[src/rtl/seg_scan_driver.sv]
// Six-digit multiplexed 7-segment scan driver with frame-latched data,
// leading-zero blanking on the tens digit, a fixed ones-digit decimal point and an alarm blink.
module seg_scan_driver #(
   parameter int SCAN_CNT_MAX = 50000,
   parameter int BLINK_TICKS  = 250
) (
   input  logic        sys_clk,
   input  logic        sys_rst_n,
   input  logic [23:0] dis_data,
   input  logic        en,
   output logic [5:0]  sel,
   output logic [7:0]  seg
);

   localparam int CNT_W = (SCAN_CNT_MAX > 1) ? $clog2(SCAN_CNT_MAX) : 1;
   localparam int BLK_W = (BLINK_TICKS > 1) ? $clog2(BLINK_TICKS) : 1;
   localparam logic [CNT_W-1:0] CNT_LAST = CNT_W'(SCAN_CNT_MAX - 1);
   localparam logic [BLK_W-1:0] BLK_LAST = BLK_W'(BLINK_TICKS - 1);

   typedef enum logic {
      PHASE_ON,
      PHASE_OFF
   } phase_t;

   logic [CNT_W-1:0] cnt, cnt_nxt;
   logic [2:0]       idx, idx_nxt;
   logic [23:0]      shadow, shadow_nxt;
   logic [BLK_W-1:0] blink_cnt, blink_nxt;
   phase_t           phase, phase_nxt;
   logic [5:0]       sel_nxt;
   logic [7:0]       seg_nxt;
   logic             digit_tick;
   logic [3:0]       code;
   logic [6:0]       glyph;
   logic             display_on;

   // Active-low {g,f,e,d,c,b,a}; B is the minus sign, every other non-digit is blank.
   function automatic logic [6:0] decode(input logic [3:0] c);
      case (c)
         4'h0:    decode = 7'h40;
         4'h1:    decode = 7'h79;
         4'h2:    decode = 7'h24;
         4'h3:    decode = 7'h30;
         4'h4:    decode = 7'h19;
         4'h5:    decode = 7'h12;
         4'h6:    decode = 7'h02;
         4'h7:    decode = 7'h78;
         4'h8:    decode = 7'h00;
         4'h9:    decode = 7'h10;
         4'hB:    decode = 7'h3F;
         default: decode = 7'h7F;
      endcase
   endfunction

   always_comb begin
      digit_tick = (cnt == CNT_LAST);
      cnt_nxt    = digit_tick ? '0 : cnt + CNT_W'(1);
      idx_nxt    = idx;
      shadow_nxt = shadow;
      blink_nxt  = blink_cnt;
      phase_nxt  = phase;

      if (digit_tick) begin
         idx_nxt = (idx == 3'd0) ? 3'd5 : idx - 3'd1;
         if (idx == 3'd0)
            shadow_nxt = dis_data;
      end

      // Blink runs only while the alarm is up; dropping en snaps straight back to lit.
      if (!en) begin
         blink_nxt = '0;
         phase_nxt = PHASE_ON;
      end else if (digit_tick) begin
         if (blink_cnt == BLK_LAST) begin
            blink_nxt = '0;
            phase_nxt = (phase == PHASE_ON) ? PHASE_OFF : PHASE_ON;
         end else begin
            blink_nxt = blink_cnt + BLK_W'(1);
         end
      end

      case (idx)
         3'd0:    code = shadow[3:0];
         3'd1:    code = shadow[7:4];
         3'd2:    code = shadow[11:8];
         3'd3:    code = shadow[15:12];
         3'd4:    code = shadow[19:16];
         3'd5:    code = shadow[23:20];
         default: code = 4'hF;
      endcase

      glyph = decode(code);
      if (idx == 3'd4 && code == 4'h0)
         glyph = 7'h7F;

      // en is folded in here so a dropped alarm lights the very next output update.
      display_on = !en || (phase == PHASE_ON);
      sel_nxt    = 6'h3F;
      seg_nxt    = 8'hFF;
      if (display_on) begin
         sel_nxt = ~(6'd1 << idx);
         seg_nxt = {(idx != 3'd3), glyph};
      end
   end

   always_ff @(posedge sys_clk or negedge sys_rst_n) begin
      if (!sys_rst_n) begin
         cnt       <= '0;
         idx       <= 3'd5;
         shadow    <= 24'hA00000;
         blink_cnt <= '0;
         phase     <= PHASE_ON;
         sel       <= 6'h3F;
         seg       <= 8'hFF;
      end else begin
         cnt       <= cnt_nxt;
         idx       <= idx_nxt;
         shadow    <= shadow_nxt;
         blink_cnt <= blink_nxt;
         phase     <= phase_nxt;
         sel       <= sel_nxt;
         seg       <= seg_nxt;
      end
   end

endmodule
[config.mk]
export PLATFORM = asap7
export DESIGN_NAME = seg_scan_driver
export DESIGN_NICKNAME = d
export VERILOG_FILES = /design/src/rtl/seg_scan_driver.sv
export SDC_FILE = /design/constraint.sdc
export NUM_CORES = 1
export LEC_CHECK = 0
export ABC_AREA = 1
export BUFFER_PORTS_ARGS = -buffer_cell BUFx4_ASAP7_75t_R
export CAP_MARGIN = 20
export CELL_PAD_IN_SITES_DETAIL_PLACEMENT = 2
export CELL_PAD_IN_SITES_GLOBAL_PLACEMENT = 2
export CORE_UTILIZATION = 44
export CORNER = BC
export CTS_BUF_LIST = BUFx4_ASAP7_75t_R BUFx8_ASAP7_75t_R
export DETAILED_ROUTE_END_ITERATION = 6
export GPL_ROUTABILITY_DRIVEN = 0
export HOLD_SLACK_MARGIN = 5.0
export PLACE_DENSITY_LB_ADDON = 0.1
export SYNTH_ARGS = -nofsm -noshare
export SYNTH_HDL_FRONTEND = slang
export SYNTH_SLANG_ARGS = --single-unit
[constraint.sdc]
# times in ps, capacitances in fF
create_clock -name sys_clk -period 400 [get_ports sys_clk]
set_input_delay 20 -clock sys_clk [delete_from_list [all_inputs] [get_ports sys_clk]]
set_output_delay 20 -clock sys_clk [all_outputs]
set_load 2 [all_outputs]
# Word level (Yosys, flattened, before mapping)
# Memories as Yosys holds them, arrays and structs flattened.
# Index checks and enable logic that the tools add are counted.
[word_totals]
reg_bits = 66
latch_bits = 0
ram_bits = 0
romBits = 112
inputBits = 27
out_inout_bits = 14
memories = 1
[memory_table]
columns = ["name", "words", "word_bits", "rd", "rd_clocked_by_memory_dff", "wr", "line", "source"]
rows = [
  ["(no name shown)", 16, 7, 1, 0, 0, "39", "case (c)"],
]
[op_classes]
add_sub_neg = 3
mul = 0
div = 0
order_cmp = 0
n_eq_ne = 10
n_shift = 1
mux = 13
bitwise = 2
reduce_logical = 7
[op_table]
columns = ["cell", "n"]
rows = [
  ["$mux 8", 4],
  ["$pmux 4 s6", 1],
  ["$add 16x1->16 const B", 1],
  ["$eq 16x16->1 const B", 1],
  ["$mux 16", 1],
  ["$add 8x1->8 const B", 1],
  ["$eq 8x8->1 const B", 1],
  ["$mux 7", 1],
  ["$eq 3x2->1 const B", 2],
  ["$eq 3x3->1 const B", 2],
  ["$mux 6", 1],
  ["$not 6->6", 1],
  ["$shl 1x3->6 const A", 1],
  ["$logic_not 4->1", 1],
  ["$mux 1", 4],
  ["$ne 2x1->1 const B", 2],
  ["$reduce_and 2->1", 2],
  ["$eq 3x1->1 const B", 1],
  ["$logic_not 3->1", 1],
  ["$mux 3", 1],
  ["$ne 3x2->1 const B", 1],
  ["$sub 3x1->3 const B", 1],
  ["$logic_and 1x1->1", 1],
  ["$logic_not 1->1", 1],
  ["other kinds (2)", 2],
]

# Depth between registers and ports, before layout
# Gate-level depths: netlist of the first run.
[logic_depth]
ltp_word = 6
depth_mapped = 12
depth_no_buf = 11

# Worst setup path before layout of the first run
# OpenSTA, ideal clock, no wires.
[synth_timing]
path_kind = "flip-flop to flip-flop"
startpoint = "reg idx[1]"
endpoint = "reg seg[1]"
arrival_ps = 200.1
required_ps = 384.8
path_slack_ps = 184.7
stages_incl_launch_ff = 12
n_path_buf = 1
cell_sequence = "DFFASRHQNx1 > BUFx12f > NAND2x2 > NOR2x2 > NAND2x1 > NAND2x1 > NOR2x1 > NAND2x2 > INVx4 > AO21x2 > AOI21x1 > NAND2x1"
[synth_between]
elab_chain_len = 6
word_cells_on_any_way = 12
classes_between = "eq/ne: 5; mux: 3; reduce/logical: 3; memory: 1"
[synth_rtl]
columns = ["item", "line", "source"]
rows = [
  ["start: declaration", "26", "logic [2:0] idx, idx_nxt;"],
  ["start signal: assignment", "117", "idx <= idx_nxt;"],
  ["parallel branches: the longest is 4 deep, another holds $mem_v2 16x7", "n/a", ""],
  ["$mux 7 (*)", "93", "if (idx == 3'd4 && code == 4'h0)"],
  ["$mux 8 (*)", "100", "if (display_on) begin"],
  ["named net seg_nxt[1]", "31", "logic [7:0] seg_nxt;"],
  ["end signal: assignment", "122", "seg <= seg_nxt;"],
  ["end: declaration", "12", "output logic [7:0] seg"],
]
# Mark *: on every way through the listed nets, which the timed path passes.
# A chain may end at the register's enable or synchronous reset.

# Worst setup path after layout of the first run
[layout_timing]
startpoint = "reg cnt[0]"
endpoint = "reg shadow[16]"
[layout_between]
elab_chain_len = 2
[layout_rtl]
columns = ["item", "line", "source"]
rows = [
  ["start: declaration", "25", "logic [CNT_W-1:0] cnt, cnt_nxt;"],
  ["start signal: assignment", "116", "cnt <= cnt_nxt;"],
  ["$eq 16x16->1", "56", "digit_tick = (cnt == CNT_LAST);"],
  ["$reduce_and 2->1 (no line)", "n/a", ""],
  ["end signal: assignment", "118", "shadow <= shadow_nxt;"],
  ["end: declaration", "27", "logic [23:0] shadow, shadow_nxt;"],
]
# Every way passes these cells.

==> results of run 1 <==
logic make-up after synthesis:
group	Yosys count	synth area share
buffers and inverters	98	0.0935
xor gates and xnor gates	14	0.0410
AOI/OAI and AO/OA	70	0.143
other	1	0.000799
and+or+nand+nor	149	0.272
DFF	65	0.450
timing repair:
item	CTS	global route
resized for setup	0	0
hold buffers	50	0
endpoints found under the hold margin	54	0
power by group through the flow:
stage               Combinational, W  Sequential [W]  Clock (W)
finish                     0.0000378        0.000178   0.000183
detailed placement         0.0000260        0.000183          0
CTS                        0.0000366        0.000179   0.000185
global route               0.0000400        0.000178   0.000193
floorplan                  0.0000106        0.000183          0
global placement           0.0000259        0.000183          0
critical path, delay by kind of cell (launching register included):
kind                   cells  cell delay (ps)
and+or+nand+nor            5              133
buffers and inverters      2               80
DFF                        1               50
AOI/OAI and AO/OA          1                8
layout by cell type (no fill, tap or decap), types with 11 or more instances in the layout:
| cell | n |
|---|---|
| AND3x1 | 11 |
| AO21x1 | 12 |
| INVx1 | 81 |
| BUFx4 | 50 |
| TIEHIx1 | 65 |
| OAI21x1 | 43 |
| AND2x2 | 12 |
| NAND2x1 | 63 |
| XOR2x2 | 14 |
| NAND3x1 | 15 |
| DFFASRHQNx1 | 65 |
| BUFx2 | 50 |
| NOR2x1 | 25 |
synthesized netlist by cell type:
cell         instances
BUFx6f               2
OAI21x1             43
AND2x2              12
XOR2x2              14
BUFx2                6
BUFx12f              1
NAND2x2              3
INVx2                4
NOR3x1               3
AOI22x1              1
NAND2x1             63
NAND3x1             15
OA21x2               2
AOI21x1             10
INVx4                2
TIEHIx1              1
NOR2x2               4
INVx1               81
OR2x2                5
OAI22x1              1
AND4x1               2
DFFASRHQNx1         65
NOR2x1              25
AO21x1              12
AND3x1              11
BUFx3                2
OR4x1                6
AO21x2               1
worst paths after layout:
path | startpoint | to | depth (start not counted)
hold reg to reg | cnt[0] | cnt[0] | 0
setup reg to reg | cnt[0] | shadow[16] | 8
setup / recovery | cnt[0] | shadow[16] | 8
min in group sys_clk | en | phase | 4
hold / removal | sys_rst_n | cnt[7] | 2
max in group asynchronous | sys_rst_n | shadow[21] | 2
layer usage:
metal  vias to the layer above  global-route usage  routed length [microns]
M7                           -                   0                        0
M6                           0                   0                        0
M5                           0              0.0273                       27
M4                          26              0.0200                       51
M3                         113               0.191                      645
M2                        2136               0.195                      476
M1                        1456                   -                        -
registers in the layout, summed over array words and instances (netlist names):
register and count:
idx 3, sel 5, blink_cnt 8, seg 8, cnt 16, phase 1, shadow 24
metrics by stage:
step / total power, W / setup WS (ps) / hold slack [ps] / util / instances
after global routing: 0.000411 / 81.7 / 7.21 / 0.555 / 638
final: 0.000399 / 96.2 / 4.70 / 0.555 / 638
after floorplan: 0.000194 / 185 / -5.79 / - / 461
after detailed placement: 0.000209 / 103 / 38.6 / 0.512 / 573
after CTS: 0.000400 / 99.1 / 5.91 / 0.555 / 638
after global placement: 0.000209 / 112 / 36.8 / 0.512 / 573
cell type report:
cell class | count | share of cell area
Clock buffer | 13 | 0.0226
Multi-Input combinational cell | 233 | 0.365
Tap cell | 82 | 0.0350
Clock inverter | 2 | 0.00213
Tie cell | 65 | 0.0416
Sequential cell | 65 | 0.361
Timing Repair Buffer | 91 | 0.115
Inverter | 87 | 0.0578
==> results.ini, run 1 <==
[layout]
fillers=895
nets=579
drive_above_1_share=0.275
multiInputGateArea_sq_um=24.9
area.sequential_sq_um=24.6
fin_area_sq_um=68.3
diodes=0
synthToLayoutAreaGrowth_pct=24.8

[clocking]
numCtsBuffers=9
cts-root-buf=BUFx4
htree_levels=3
path_clk_slew_ps=16
cts_num_sinks=65
clk_latency_ps=46
clockBufferDepth=2
cts_tree=done
postCtsSetupRepairBufs=0

[floorplan]
die_width_microns=13.2
rows=41
core-area_sq_um=123
dieHeight_microns=13.2
io_pins=41
floorplan.initialDensity=0.445
die_area_sq_um=173

[worst_hold_path]
hold_path.class=primary input to async pin

[timing]
hold_viol_final=0
setup_viol=0
tns_ps=0
rsz0062_at_grt=no
min_period_over_period=0.760
finalMaxSlewViolations=0
maxSlewHeadroom=0.540
finClkSkew_ps=3.36
clock.fmax_mhz=3290
worst_slew_pin_slew_ps=147
fin_crit_ps=304

[synth]
netlist.area_leader.share=0.450
ys_seq_area_frac=0.450
ys_top_cells_by_area=DFFASRHQNx1, NAND2x1, OAI21x1
synth_warnings=1
syn_area_sq_um=54.7
avgSynthCellArea_sq_um=0.138
synth_top_cell_by_area=DFFASRHQNx1
ys_seq_elements=65
synth.distinct_cells=28
synth_cells=397

[power]
p_int_w=0.000291
p_comb_frac=0.095
peakVddDrop_uv=3480
swShare=0.272
seqPwrFrac=0.447
switching_power_w=0.000108
power_per_cell_area_nw_per_um2=5840
clockPowerShare=0.458
p_leak_nw=38.3

[worst_setup_path]
path_class=flip-flop to flip-flop
cpPeakStageDelay_ps=50
r2r_slack_ps=96
crit_top_cell=NAND2x1
start_kind=flip-flop
required_ps=431
cp.arrival_ps=335
slowest_stage=DFFASRHQNx1
crit_chain=NOR2x1 -> AND3x1 -> NAND3x1 -> INVx1 -> NAND2x1 -> BUFx6f -> NAND2x1 -> OAI21x1
cp-end-kind=flip-flop
cp_max_fo=37

[routing]
first_pass_iters=3
wl_microns=1200
dr_total_vias=3731
routedWlPerCell_microns=1.88
drcViolationCount=0
via_per_inst=5.85
drtIter0Drc=63
ant_nets=0

[global_route]
globalRouteOverflowTotal=0
grt_max_degree=66
grt_pass1_vias=3899
grtUsageTotal=0.0889
grt_first_pass_wirelength_microns=1980

[outcome]
status=finished, final reports clean

[placement]
dp_hpwl_microns=751
io_buffers=40
place_area_sq_um=63.0

[job]
cap_violations=0

Power figures use the tool's default switching activity.
==> run 2: changes to the inputs <==
--- a/config.mk
+++ b/config.mk
@@ -10,7 +10,7 @@
 export CAP_MARGIN = 20
 export CELL_PAD_IN_SITES_DETAIL_PLACEMENT = 2
 export CELL_PAD_IN_SITES_GLOBAL_PLACEMENT = 2
-export CORE_UTILIZATION = 44
+export CORE_UTILIZATION = 41
 export CORNER = BC
 export CTS_BUF_LIST = BUFx4_ASAP7_75t_R BUFx8_ASAP7_75t_R
 export DETAILED_ROUTE_END_ITERATION = 6
==> constraint.sdc (replaced) <==
# times in ps, capacitances in fF
create_clock -name sys_clk -period 290 [get_ports sys_clk]
set_input_delay 14.5 -clock sys_clk [delete_from_list [all_inputs] [get_ports sys_clk]]
set_output_delay 14.5 -clock sys_clk [all_outputs]
set_load 2 [all_outputs]
==> results.ini, run 2 (synthesis gave the netlist of run 1 again) <==
[clocking]
cts_tree=done  ; unchanged
clk_latency_ps=47  ; was 46 ps
cts_resized=0  ; unchanged
cts-root-buf=BUFx4  ; unchanged
ctsHoldBuffers=53  ; was 50
htree_levels=3  ; unchanged
cts_num_sinks=65  ; unchanged
clockBufferDepth=2  ; unchanged
path_clk_slew_ps=16  ; about the same
numCtsBuffers=9  ; unchanged
postCtsSetupRepairBufs=0  ; unchanged

[routing]
ant_nets=0  ; unchanged
drcViolationCount=0  ; unchanged
wl_microns=1170  ; was 1200 microns
dr_total_vias=3726  ; was 3731
drtIter0Drc=87  ; was 63
first_pass_iters=3  ; unchanged
via_per_inst=5.74  ; was 5.85
routedWlPerCell_microns=1.80  ; was 1.88 microns

[placement]
io_buffers=40  ; unchanged
place_area_sq_um=63.5  ; was 63.0 sq um
dp_hpwl_microns=764  ; was 751 microns

[layout]
largest_reg_flops=24  ; unchanged
diodes=0  ; unchanged
top_register=shadow  ; unchanged
fillers=929  ; was 895
drive_above_1_share=0.287  ; was 0.275
fin_area_sq_um=69.0  ; was 68.3 sq um
synthToLayoutAreaGrowth_pct=26.1  ; was 24.8%
postLayoutCoreUtil=0.529  ; was 0.555
final_cell_mix=INVx1, DFFASRHQNx1, TIEHIx1  ; unchanged
mostFrequentLayoutCell=INVx1  ; unchanged
nets=588  ; was 579
reg_top3=shadow x24, cnt x16  ; unchanged

[power]
p_leak_nw=39.1  ; was 38.3 nW
peakVddDrop_uv=2450  ; was 3480 uV
power_per_cell_area_nw_per_um2=7870  ; was 5840 nW/um^2
finalPower_w=0.000543  ; was 0.000399 W

[floorplan]
io_pins=41  ; unchanged
core-area_sq_um=130  ; was 123 sq um
floorplan.initialDensity=0.420  ; was 0.445
rows=42  ; was 41
die_area_sq_um=184  ; was 173 sq um
die_width_microns=13.6  ; was 13.2 microns
dieHeight_microns=13.6  ; was 13.2 microns

[timing]
fin_crit_ps=257  ; was 304 ps
min_period_over_period=0.886  ; was 0.760
hold_viol_final=0  ; unchanged
finalMaxSlewViolations=0  ; unchanged
clock.fmax_mhz=3890  ; was 3290 MHz
tns_ps=0  ; unchanged
setup_viol=0  ; unchanged
worst_slew_pin_slew_ps=127  ; was 147 ps
maxSlewHeadroom=0.604  ; was 0.540
finClkSkew_ps=3.13  ; was 3.36 ps
rsz0062_at_grt=no  ; unchanged

[global_route]
grt_max_degree=58  ; was 66
grtUsageTotal=0.0862  ; was 0.0889
grt_first_pass_wirelength_microns=1940  ; was 1980 microns
grt_pass1_vias=3802  ; was 3899
globalRouteOverflowTotal=0  ; unchanged

[outcome]
status=finished, final reports clean  ; unchanged

[worst_setup_path]
path_class=flip-flop to flip-flop  ; unchanged
cp.arrival_ps=289  ; was 335 ps
required_ps=322  ; was 431 ps
cp-end-kind=flip-flop  ; unchanged
start_kind=flip-flop  ; unchanged
cp_max_fo=7  ; was 37

[job]
cap_violations=0  ; unchanged

[worst_hold_path]
hold_path.class=primary input to flip-flop  ; was primary input to async pin

[run 2: through the flow]
step                cells  hold slack (ps)  setup WS, ps
global route          649             5.50          22.3
CTS                   648             5.07          32.6
floorplan             461            -11.3          74.7
detailed placement    580             33.3          35.6
global placement      580             33.0          41.5
finish                649             7.53          33.1
[run 2: area by class of cell]
cell class,instances,area [sq um],share of cell area
inverters,87,3.95,0.0572
repair buffers,100,8.60,0.125
tie cells,65,2.84,0.0412
well taps,84,2.45,0.0355
multi-input cells,233,24.9,0.361
flip-flops and latches,65,24.6,0.357
clock buffers,15,1.60,0.0232
[run 2: power by group]
part,leakage [nW],internal [W],total [W],switching (W)
Sequential,7.68,0.000246,0.000246,0.00000000000000000000385
Clock,1.22,0.000129,0.000244,0.000114
Combinational,30.2,0.0000245,0.0000535,0.0000289
[run 2: final timing paths]
kind,from,endpoint,slack [ps],cells after the start
max reg2reg,idx[1],seg[1],33,10
max,idx[1],seg[1],33,10
min,dis_data[6],shadow[6],8,5
max in group asynchronous,sys_rst_n,idx[0],220,3
min in group asynchronous,sys_rst_n,shadow[12],12,3
min reg2reg,cnt[0],cnt[0],37,0
[run 2: routing by layer]
layer	share of wire	wire length (microns)	up-vias	global-route usage
M7	0	0	-	0
M6	0	0	0	0
M5	0.028	33	0	0.0314
M4	0.062	73	32	0.0261
M3	0.51	598	135	0.173
M2	0.40	464	2085	0.192
M1	-	-	1474	-
[run 2: worst max-delay path: stages, from the launching register on]
cell,delay [ps]
DFFASRHQNx1,73
NAND2x2,31
NOR2x1,27
NAND2x1,15
NAND2x1,8
NOR2x1,12
NAND2x2,16
INVx4,9
AO21x2,18
AOI21x1,18
NAND2x1,12
==> run 3: changes to the inputs <==
--- a/config.mk
+++ b/config.mk
@@ -16,6 +16,7 @@
 export DETAILED_ROUTE_END_ITERATION = 6
 export GPL_ROUTABILITY_DRIVEN = 0
 export HOLD_SLACK_MARGIN = 5.0
+export MAX_ROUTING_LAYER = M5
 export PLACE_DENSITY_LB_ADDON = 0.1
 export SYNTH_ARGS = -nofsm -noshare
 export SYNTH_HDL_FRONTEND = slang
==> results.ini, run 3 (synthesis gave the netlist of run 1 again) <==
[timing]
rsz0062_at_grt=no  ; unchanged
worst_slew_pin_slew_ps=206  ; was 127 ps
maxSlewHeadroom=0.358  ; was 0.604
setup_viol=0  ; unchanged
clock.fmax_mhz=3890  ; about the same
tns_ps=0  ; unchanged
finalMaxSlewViolations=0  ; unchanged
finClkSkew_ps=4.53  ; was 3.13 ps
hold_viol_final=0  ; unchanged
fin_crit_ps=257  ; about the same
min_period_over_period=0.886  ; about the same

[clocking]
path_clk_slew_ps=18  ; was 16 ps
htree_levels=3  ; unchanged
cts_resized=0  ; unchanged
clockBufferDepth=2  ; unchanged
numCtsBuffers=9  ; unchanged
cts-root-buf=BUFx4  ; unchanged
cts_tree=done  ; unchanged
cts_num_sinks=65  ; unchanged
clk_latency_ps=48  ; was 47 ps

[power]
switching_power_w=0.000146  ; was 0.000143 W
p_comb_frac=0.098  ; about the same
clockPowerShare=0.452  ; was 0.448
finalPower_w=0.000546  ; was 0.000543 W
seqPwrFrac=0.451  ; was 0.453
p_leak_nw=39.0  ; was 39.1 nW
swShare=0.268  ; was 0.263
p_int_w=0.000400  ; about the same
peakVddDrop_uv=2530  ; was 2450 uV
power_per_cell_area_nw_per_um2=7920  ; was 7870 nW/um^2

[worst_setup_path]
cp.arrival_ps=289  ; about the same
required_ps=322  ; about the same
slowest_stage=DFFASRHQNx1  ; unchanged
path_delay_family=simple AND/OR/NAND/NOR gates  ; unchanged
start_kind=flip-flop  ; unchanged
crit_chain=NAND2x2 -> NOR2x1 -> NAND2x1 -> NAND2x1 -> NOR2x1 -> NAND2x2 -> INVx4 -> AO21x2 -> AOI21x1 -> NAND2x1  ; unchanged
cp-end-kind=flip-flop  ; unchanged
crit_top_cell=NAND2x1  ; unchanged
path_buf_inv=1  ; unchanged
cpPeakStageDelay_ps=73  ; about the same
path_class=flip-flop to flip-flop  ; unchanged
cp_max_fo=7  ; unchanged

[floorplan]
core-area_sq_um=130  ; unchanged
die_area_sq_um=184  ; unchanged
dieHeight_microns=13.6  ; unchanged
rows=42  ; unchanged
floorplan.initialDensity=0.420  ; unchanged
io_pins=41  ; unchanged
die_width_microns=13.6  ; unchanged

[routing]
routedWlPerCell_microns=1.87  ; was 1.80 microns
drtIter0Drc=74  ; was 87
dr_total_vias=3709  ; was 3726
wl_microns=1210  ; was 1170 microns
drcViolationCount=0  ; unchanged
via_per_inst=5.72  ; was 5.74
first_pass_iters=4  ; was 3
ant_nets=0  ; unchanged

[global_route]
globalRouteOverflowTotal=0  ; unchanged
m2_usage=0.188  ; was 0.192
grtUsageTotal=0.116  ; was 0.0862
grtUsagem4=0.0238  ; was 0.0261
grt_pass1_vias=3858  ; was 3802
m3_usage=0.192  ; was 0.173
grt-busiest-layer=M3  ; was M2
grt_first_pass_wirelength_microns=1990  ; was 1940 microns
grt_max_degree=54  ; was 58

[worst_hold_path]
hold_path.class=primary input to flip-flop  ; unchanged

[layout]
final_cell_mix=INVx1, DFFASRHQNx1, TIEHIx1  ; unchanged
synthToLayoutAreaGrowth_pct=26.0  ; was 26.1%
largest_reg_flops=24  ; unchanged
mostFrequentLayoutCell=INVx1  ; unchanged
top_register=shadow  ; unchanged
reg_top3=shadow x24, cnt x16  ; unchanged
postLayoutCoreUtil=0.529  ; about the same
fillers=935  ; was 929
diodes=0  ; unchanged
nets=587  ; was 588
drive_above_1_share=0.285  ; was 0.287

[job]
cap_violations=0  ; unchanged

[outcome]
status=finished, final reports clean  ; unchanged

[placement]
io_buffers=40  ; unchanged
dp_hpwl_microns=758  ; was 764 microns

-- run 3: cell count changes in the layout (fill, tap and decap cells not counted), sizes merged --
| cell | delta |
|---|---|
| BUF | -1 |
-- run 3: timing repair --
| item | 4_1_cts | 5_1_grt |
|---|---|---|
| setup buffers | 0 | 0 |
| hold endpoints to repair | 75 | 0 |
| hold buffers | 53 | 0 |
-- run 3: stage by stage --
stage | hold WS (ps) | instance area [sq um] | cells | worst slack (ps)
2_1_floorplan | -11.3 | 57.5 | 461 | 74.7
3_3_place_gp | 33.0 | 63.5 | 580 | 41.4
3_5_place_dp | 33.5 | 63.5 | 580 | 35.3
4_1_cts | 5.19 | 69.0 | 648 | 32.6
5_1_grt | 5.06 | 69.0 | 648 | 22.9
6_report | 6.02 | 69.0 | 648 | 33.0
-- run 3: layer usage --
layer	wire length [microns]	vias to the layer above
M7	0	-
M6	0	0
M1	-	1472
M5	30	0
M2	460	2055
M3	646	152
M4	76	30
-- run 3: worst paths after layout --
kind,start,slack (ps),depth (start not counted),to
setup / recovery,idx[1],33,10,seg[1]
hold / removal,dis_data[15],6,5,shadow[15]
setup reg to reg,idx[1],33,10,seg[1]
hold reg to reg,cnt[0],36,0,cnt[0]
max in group asynchronous,sys_rst_n,193,3,idx[2]
min in group asynchronous,sys_rst_n,7,3,shadow[11]
-- run 3: cell type report --
cell class	instances	area, sq um	area share
clock buffers	15	1.60	0.0233
inverters	87	3.95	0.0573
multi-input cells	233	24.9	0.362
flip-flops and latches	65	24.6	0.357
well taps	84	2.45	0.0355
tie cells	65	2.84	0.0412
repair buffers	99	8.53	0.124
-- run 3: power by group through the flow --
| stage | Clock (W) | Combinational (W) | Sequential, W |
|---|---|---|---|
| 2_1_floorplan | 0 | 0.0000146 | 0.000253 |
| 3_3_place_gp | 0 | 0.0000357 | 0.000253 |
| 3_5_place_dp | 0 | 0.0000360 | 0.000253 |
| 4_1_cts | 0.000247 | 0.0000515 | 0.000246 |
| 5_1_grt | 0.000261 | 0.0000566 | 0.000246 |
| 6_report | 0.000247 | 0.0000534 | 0.000246 |
-- run 3: worst reg2reg max path, stage delays in order (launching register included) --
cell and delay [ps]:
DFFASRHQNx1 73, NAND2x2 32, NOR2x1 27, NAND2x1 15
NAND2x1 9, NOR2x1 12, NAND2x2 16, INVx4 10
AO21x2 18, AOI21x1 19, NAND2x1 13
